**config.mk**
```make
export PLATFORM = asap7
export DESIGN_NAME = instr_fetch_unit
export DESIGN_NICKNAME = d
export VERILOG_FILES = /design/src/rtl/instr_fetch_unit.sv
export SDC_FILE = /design/constraint.sdc
export NUM_CORES = 1
export LEC_CHECK = 0
export BUFFER_PORTS_ARGS = -buffer_cell BUFx3_ASAP7_75t_R
export CORE_MARGIN = 0.5
export CORE_UTILIZATION = 59
export CORNER = BC
export CTS_CLUSTER_DIAMETER = 20
export DETAILED_ROUTE_END_ITERATION = 10
export GPL_TIMING_DRIVEN = 0
export HOLD_SLACK_MARGIN = 5.0
export MAX_ROUTING_LAYER = M5
export PLACE_DENSITY = 0.91
export SYNTH_ARGS = -nofsm -noshare
export SYNTH_HDL_FRONTEND = slang
export SYNTH_SLANG_ARGS = --single-unit
```
**constraint.sdc**
```tcl
# times in ps, capacitances in fF
create_clock -name CLK -period 467 [get_ports CLK]
set_clock_uncertainty 10 [all_clocks]
set_input_delay 23.35 -clock CLK [delete_from_list [all_inputs] [get_ports CLK]]
set_output_delay 23.35 -clock CLK [all_outputs]
set_load 1 [all_outputs]
```
**src/rtl/instr_fetch_unit.sv**
```systemverilog
// Instruction fetch front end: owns the PC, issues one outstanding word read at a time and
// buffers returned instructions in a small FIFO. Define FETCH_TRACE_EN for fetch trace output.
module instr_fetch_unit #(
    parameter logic [31:0] RESET_PC = 32'hBFC00000,
    parameter int unsigned QDEPTH   = 2
) (
    input  logic        CLK,
    input  logic        RESET,
    input  logic        STALL,
    input  logic        REDIRECT,
    input  logic [31:0] REDIRECT_PC,
    output logic        IMEM_REQ,
    output logic [31:0] IMEM_ADDR,
    input  logic        IMEM_ACK,
    input  logic        IMEM_RVALID,
    input  logic [31:0] IMEM_RDATA,
    output logic        Instr_VALID,
    output logic [31:0] Instr1_OUT,
    output logic [31:0] Instr_PC_OUT,
    output logic [31:0] Instr_PC_Plus4
);
    localparam int unsigned AddrW    = $clog2(QDEPTH);
    localparam logic [AddrW:0] DepthCnt = (AddrW+1)'(QDEPTH);

    typedef enum logic [1:0] {StIdle, StReq, StWait} state_e;

    state_e             state_q, state_d;
    logic [31:0]        pc_q, pc_d, addr_q, addr_d;
    logic               drop_q, drop_d;
    logic [31:0]        instr_mem_q [QDEPTH];
    logic [31:0]        pc_mem_q [QDEPTH];
    logic [AddrW-1:0]   rd_ptr_q, wr_ptr_q;
    logic [AddrW:0]     count_q, count_nxt;
    logic [31:0]        head_instr_q, head_instr_d, head_pc_q, head_pc_d, head_plus4_q;
    logic               push, pop, discard;
    logic [31:0]        push_pc;

    always_ff @(posedge CLK or negedge RESET) begin
        if (!RESET) begin
            state_q <= StIdle;
            pc_q    <= RESET_PC;
            addr_q  <= RESET_PC;
            drop_q  <= 1'b0;
        end else begin
            state_q <= state_d;
            pc_q    <= pc_d;
            addr_q  <= addr_d;
            drop_q  <= drop_d;
        end
    end

    always_comb begin
        state_d   = state_q;
        pc_d      = pc_q;
        addr_d    = addr_q;
        drop_d    = drop_q;
        push      = 1'b0;
        discard   = 1'b0;
        push_pc   = addr_q;
        pop       = (count_q != '0) && !STALL && !REDIRECT;
        unique case (state_q)
            StIdle: begin
                if (!REDIRECT && (count_q < DepthCnt)) state_d = StReq;
            end
            StReq: begin
                if (IMEM_ACK) begin
                    addr_d  = pc_q;
                    pc_d    = pc_q + 32'd4;
                    push_pc = pc_q;
                    if (REDIRECT && IMEM_RVALID) begin
                        discard = 1'b1;
                    end else if (REDIRECT) begin
                        // Accepted but stale: its response must be swallowed later.
                        drop_d  = 1'b1;
                        state_d = StWait;
                    end else if (IMEM_RVALID) begin
                        push = 1'b1;
                    end else begin
                        state_d = StWait;
                    end
                end
            end
            StWait: begin
                if (IMEM_RVALID) begin
                    if (REDIRECT || drop_q) begin
                        discard = 1'b1;
                        drop_d  = 1'b0;
                        state_d = StReq;
                    end else begin
                        push = 1'b1;
                    end
                end else if (REDIRECT) begin
                    drop_d = 1'b1;
                end
            end
            default: state_d = StIdle;
        endcase
        count_nxt = count_q + (AddrW+1)'(push) - (AddrW+1)'(pop);
        if (push) state_d = (count_nxt < DepthCnt) ? StReq : StIdle;
        if (REDIRECT) pc_d = REDIRECT_PC;
    end

    always_comb begin
        IMEM_REQ  = (state_q == StReq);
        IMEM_ADDR = pc_q;
    end

    // Next head: the pushed word when the buffer drains to it, else the stored entry.
    always_comb begin
        head_instr_d = head_instr_q;
        head_pc_d    = head_pc_q;
        if (!REDIRECT && (count_nxt != '0)) begin
            if (count_q == (AddrW+1)'(pop)) begin
                head_instr_d = IMEM_RDATA;
                head_pc_d    = push_pc;
            end else begin
                head_instr_d = instr_mem_q[rd_ptr_q + AddrW'(pop)];
                head_pc_d    = pc_mem_q[rd_ptr_q + AddrW'(pop)];
            end
        end
    end

    always_ff @(posedge CLK or negedge RESET) begin
        if (!RESET) begin
            rd_ptr_q     <= '0;
            wr_ptr_q     <= '0;
            count_q      <= '0;
            head_instr_q <= '0;
            head_pc_q    <= '0;
            head_plus4_q <= '0;
        end else begin
            head_instr_q <= head_instr_d;
            head_pc_q    <= head_pc_d;
            head_plus4_q <= head_pc_d + 32'd4;
            if (REDIRECT) begin
                rd_ptr_q <= '0;
                wr_ptr_q <= '0;
                count_q  <= '0;
            end else begin
                rd_ptr_q <= rd_ptr_q + AddrW'(pop);
                wr_ptr_q <= wr_ptr_q + AddrW'(push);
                count_q  <= count_nxt;
            end
        end
    end

    always_ff @(posedge CLK) begin
        if (push) begin
            instr_mem_q[wr_ptr_q] <= IMEM_RDATA;
            pc_mem_q[wr_ptr_q]    <= push_pc;
        end
    end

    assign Instr_VALID    = (count_q != '0);
    assign Instr1_OUT     = head_instr_q;
    assign Instr_PC_OUT   = head_pc_q;
    assign Instr_PC_Plus4 = head_plus4_q;

`ifdef FETCH_TRACE_EN
    always_ff @(posedge CLK) begin
        if (RESET) begin
            if (push) $display("FETCH:Instr@%x=%x;Next@%x", push_pc, IMEM_RDATA, push_pc + 32'd4);
            if (discard) $display("FETCH drop@%x", push_pc);
            if (REDIRECT) $display("FETCH redirect->%x", REDIRECT_PC);
        end
    end
`endif

endmodule
```
# == Yosys cells after proc, flatten, opt, wreduce, memory -nomap -nowiden ==
# Memory sizes are Yosys's and may differ from the RTL's.
# Index checks and enable logic that the tools add are counted.
# totals
ff_bits,167
mem_bits_rw,128
in_bits,70
output_inout_bits,130
word_cells,85
mem_count,2
# op_classes
addsub,6
n_lt_le_gt_ge,2
n_eq_ne,12
n_mux,36
n_reduce_logical,17
# mem_list
memory,words,word_bits,read_ports,rd_ports_with_merged_regs,write_ports,line_no,source
instr_mem_q,2,32,1,0,1,30,logic [31:0] instr_mem_q [QDEPTH];
pc_mem_q,2,32,1,0,1,31,logic [31:0] pc_mem_q [QDEPTH];
# op_table
cell,count
$mux W32,8
$add A32 B3 Y32 const B,2
$mux W2,9
$mux W1,16
$ne A3 B3 Y1 const B,5
$reduce_bool A2 Y1,5
$pmux W2 S3,1
$reduce_and A6 Y1,1
$logic_and A1 B1 Y1,5
$lt A2 B2 Y1 const B,2
$ne A4 B3 Y1 const B,1
$pmux W1 S2,2
$reduce_and A4 Y1,1
$ne A3 B1 Y1 const B,1
$add A1 B1 Y1,2
$add A2 B1 Y2,1
$eq A2 B1 Y1,1
$eq A2 B1 Y1 const B,1
$eq A2 B2 Y1 const B,1
$logic_not A1 Y1,2
$logic_not A2 Y1,1
$ne A2 B1 Y1 const B,1
$ne A2 B2 Y1 const B,1
$reduce_and A2 Y1,1
2 further kinds,2

# == Longest topological paths before layout ==
# depth
word_depth,11
ltp_mapped,14
mapped_depth_nobuf,9

# == Least setup slack after synthesis ==
# Ideal clock, no wire load.
# synth_timing
kind,reg-to-reg
start,reg state_q[1]
end,reg head_plus4_q[31] (netlist: Instr_PC_Plus4[31])
setup_ps,14.7
arrival_time_ps,317.0
required_time_ps,442.3
setup_slack_ps,125.3
path_stages_with_launch,12
n_path_buf,2
synth_period_minus_slack_ps,341.7
path_cell_list,DFFASRHQNx1 -> INVx1 -> OR3x1 -> BUFx3 -> BUFx2 -> AND2x2 -> OR3x1 -> AO31x2 -> OR5x1 -> OR5x1 -> OR3x1 -> XNOR2x2
# synth_via
elab_chain_len,8
word_cells_on_any_way,11
classes_between,3 x add/sub; 2 x eq/ne; 4 x mux; 2 x reduce/logical
# synth_lines
item,line_no,source
start: declaration,27,"state_e state_q, state_d;"
start signal: assignment,40,state_q <= StIdle;
start signal: assignment,45,state_q <= state_d;
$eq A2 B2 Y1 or $eq A2 B1 Y1 (tied branches),61,unique case (state_q)
$pmux W1 S2,61,
$add A2 B1 Y2,98,count_nxt = count_q + (AddrW+1)'(push) - (AddrW+1)'(pop);
$sub A2 B1 Y2,98,
$reduce_bool A2 Y1,112,if (!REDIRECT && (count_nxt != '0)) begin
$logic_and A1 B1 Y1,112,
$mux W32 (*),112,
$add A32 B3 Y32 (*),134,head_plus4_q <= head_pc_d + 32'd4;
end signal: assignment,134,
end: declaration,34,"logic [31:0] head_instr_q, head_instr_d, head_pc_q, head_pc_d, head_plus4_q;"
# Every way passes the cells marked *; elsewhere a longest branch is shown, timed or not.
# A chain may end at the register's enable or synchronous reset.

# == Final worst setup path ==
# layout_timing
start,reg state_q[0]
end,reg head_plus4_q[21] (netlist: Instr_PC_Plus4[21])
# Same word-level chain as after synthesis.

==> impl_metrics.csv <==
group,metric,value,unit
clock_network,htree_levels,2,
detailed_routing,ant_nets,0,
timing,rsz0062_at_grt,"false",
layout,stdcell_area,271.4,um^2
pwr,p_leak,0.1566,uW
grt,grt_pass1_vias,15861,
detailed_routing,routed_wl,5298,um
worst_setup_path,worst-setup-path-type,"reg -> reg",
timing,period_share,0.8137,
layout,syn_to_final_growth,29.92,%
pwr,seqPwrFrac,0.413,
detailed_routing,firstDrtPassIters,4,
timing,fmax,2631,MHz
logic_synthesis,ys_ff_latch,293,
logic_synthesis,synthArstFlopShare,0.5631,
clock_network,root_buffer,"BUFx4",
timing,setup_tns,0,ps
logic_synthesis,synth.avg_cell_area,0.1391,um^2
timing,fin_crit,380.0,ps
placed_design,pre_cts_ws,95.91,ps
clock_network,cts_setup_buffers,0,
clock_network,cts_inserted_buffers,35,
grt,grtUsagem3,0.3637,
logic_synthesis,ys_types,32,
pwr,power_switching,1447,uW
detailed_routing,wl_per_cell,2.204,um
flow_run,drv_cap,0,
logic_synthesis,synth_top_area_share,0.2994,
clock_network,cts_repair_resize_count,0,
worst_setup_path,cp-end-kind,"register",
worst_setup_path,cp.required,512,ps
placed_design,place.port_buffers,199,
pwr,power_frac_comb,0.413,
floorplan,num_io_pins,200,
grt,grt_pass1_wl,8162,um
worst_setup_path,arrival,425,ps
grt,grt_busiest_layer,"M2",
placed_design,place_congestion,0.6278,
logic_synthesis,ys.flop_type,"DFFASRHQNx1",
clock_network,path_clk_slew,13,ps
logic_synthesis,syn_inst,1502,
pwr,clkPwrFrac,0.174,
timing,setup_violations,0,
floorplan,rows,69,
timing,setup_ws,86.98,ps
worst_setup_path,start_kind,"register",
timing,tightestPinTransition,172.1,ps
floorplan,initial_core_util,0.5984,
logic_synthesis,synth_top_area_cell,"DFFASRHQNx1",
logic_synthesis,synth_most_common_cell,"AO21x1",
clock_network,cts_tree,"done",
floorplan,die_h,19.82,um
detailed_routing,drt_iter0_drc,456,
worst_setup_path,regToRegSetupSlack,87,ps
placed_design,dp_hpwl,3216,um
detailed_routing,drc_errors,0,
timing,slew_viol_final,0,
floorplan,die-area,392.7,um^2
worst_setup_path,cp_max_fo,10,
logic_synthesis,synth_top_cells_by_area,"DFFASRHQNx1, DFFHQNx1, AO21x1",
timing,final_hold_viol_count,0,
timing,slew_headroom,0.4622,
pwr,netSwitchingFraction,0.3181,
logic_synthesis,syn_area,208.9,um^2
logic_synthesis,seq_area_frac_synth,0.4781,
detailed_routing,vias,16999,
layout,layout-drive-gt1-share,0.4497,
placed_design,placed_area,238.2,um^2
clock_network,cts_sinks,293,
grt,grt_overflow,0,
pwr,p_int,3102,uW
min_path,hold_class,"in -> reg",
grt,grt_max_degree,74,
grt,grt_use_m2,0.3651,
layout,insertedDiodeCount,0,
floorplan,fp.dieW,19.82,um
logic_synthesis,synth_common_cells,"AO21x1, INVx1, DFFASRHQNx1, NOR2x1, AND2x2",
grt,m4_usage,0.02843,
detailed_routing,viasPerCell,7.071,
floorplan,core_area,349.1,um^2
pwr,pwr_density_cell,16760,nW/um^2
layout,fin_nets,2310,
logic_synthesis,yosysWarningCount,1,
pwr,ir_drop,4451,uV
clock_network,ctsLongestPathBuffers,3,
clock_network,clk_latency,72,ps
grt,grt_usage,0.2123,
status,outcome,"finished, final reports clean",
-- placed cells by master, fill, tap and decap left out, types with 4 or more instances in the layout --
cell	synthesis	routed
OR4x1	20	20
OR5x1	4	4
XNOR2x2	39	39
OR3x1	74	74
NOR3x1	4	4
DFFHQNx1	128	128
BUFx2	99	449
NAND2x1	55	55
INVx3	0	5
BUFx4	0	6
XNOR2x1	6	6
AO31x2	22	22
AOI21x1	52	52
INVx1	169	169
AND2x2	154	154
AO32x1	4	4
OAI21x1	13	13
AND4x1	10	10
BUFx8	0	36
TIEHIx1	1	165
AO21x1	204	204
DFFASRHQNx1	165	165
OA211x2	62	62
OA21x2	20	20
OR2x2	13	13
AND3x1	11	11
BUFx3	4	202
NOR2x1	160	160
-- cells by family after synthesis --
group,after synthesis,share of synthesized area
compound gates,381,0.1963
buf+inv,275,0.07342
xor+xnor,47,0.03650
simple gates,505,0.2155
other cells,1,0.0002094
flops,293,0.4781
-- layout make-up --
cell class | count | area (um^2)
Tap cell | 138 | 4.024
Fill cell | 1482 | 77.68
Inverter | 169 | 7.392
Clock inverter | 6 | 0.4520
Clock buffer | 57 | 8.296
Buffer | 106 | 7.946
Sequential cell | 293 | 99.87
Timing Repair Buffer | 537 | 42.56
Tie cell | 165 | 7.217
Multi-Input combinational cell | 933 | 93.65
-- timing repair --
item,4_1_cts,5_1_grt
endpoints found under the hold margin,313,1
hold buffers,335,1
endpoints found under the setup margin,0,0
-- worst max-delay path, stage by stage, from the launching register on --
cell and delay, ps:
DFFASRHQNx1 55, INVx1 22, OR3x1 31, AO211x2 26, OA21x2 22, AO32x1 27, BUFx4f 17, OR4x1 29
BUFx3 20, OR4x1 27, BUFx3 21, NOR3x1 21, XNOR2x2 26
-- power groups by stage --
stage	Combinational [uW]	Sequential, uW	Clock, uW
6_report	1880	1880	792
5_1_grt	1950	1900	818
4_1_cts	1840	1870	783
3_5_place_dp	1720	1890	0
3_3_place_gp	1690	1890	0
2_1_floorplan	1330	1850	0
-- flip-flops by register name, summed over array words and instances, names as in the netlist --
name	cells
Instr1_OUT	32
wr_ptr_q	1
pc_mem_q	64
Instr_PC_OUT	30
instr_mem_q	64
Instr_PC_Plus4	32
count_q	2
rd_ptr_q	1
state_q	2
drop_q	1
addr_q	32
IMEM_ADDR	32
-- metrics by stage --
step | hold slack (ps) | utilization | instances | total power, uW
final | 6.516 | 0.7775 | 2404 | 4550
after global routing | 5.103 | 0.7775 | 2404 | 4663
after CTS | 5.028 | 0.7773 | 2403 | 4493
after detailed placement | 26.74 | 0.6822 | 2005 | 3617
after global placement | 26.93 | 0.6804 | 2003 | 3581
after floorplan | -12.44 | - | 1666 | 3185
-- worst paths after layout --
path	startpoint	end	cells past startpoint
worst min-delay path	IMEM_RDATA[13]	instr_mem_q[1][13]$_DFFE_PP_	6
worst min register to register	Instr1_OUT[7]$_DFFE_PN0P_	Instr1_OUT[7]$_DFFE_PN0P_	1
max in group asynchronous	RESET	IMEM_ADDR[24]$_DFFE_PN1P_	6
worst max register to register	state_q[0]$_DFFE_PN0P_	Instr_PC_Plus4[21]$_DFF_PN0_	12
min in group asynchronous	RESET	IMEM_ADDR[7]$_DFFE_PN0P_	5
worst max-delay path	state_q[0]$_DFFE_PN0P_	Instr_PC_Plus4[21]$_DFF_PN0_	12
-- routing by layer --
| layer | vias up | wire (um) | share of wire |
|---|---|---|---|
| M1 | 6195 | - | - |
| M2 | 9031 | 1644 | 0.31 |
| M3 | 1572 | 2800 | 0.53 |
| M4 | 201 | 673 | 0.13 |
| M5 | 0 | 179 | 0.034 |
| M6 | 0 | 0 | 0 |
| M7 | - | 0 | 0 |
No activity file was read; power rests on OpenSTA's default activity.
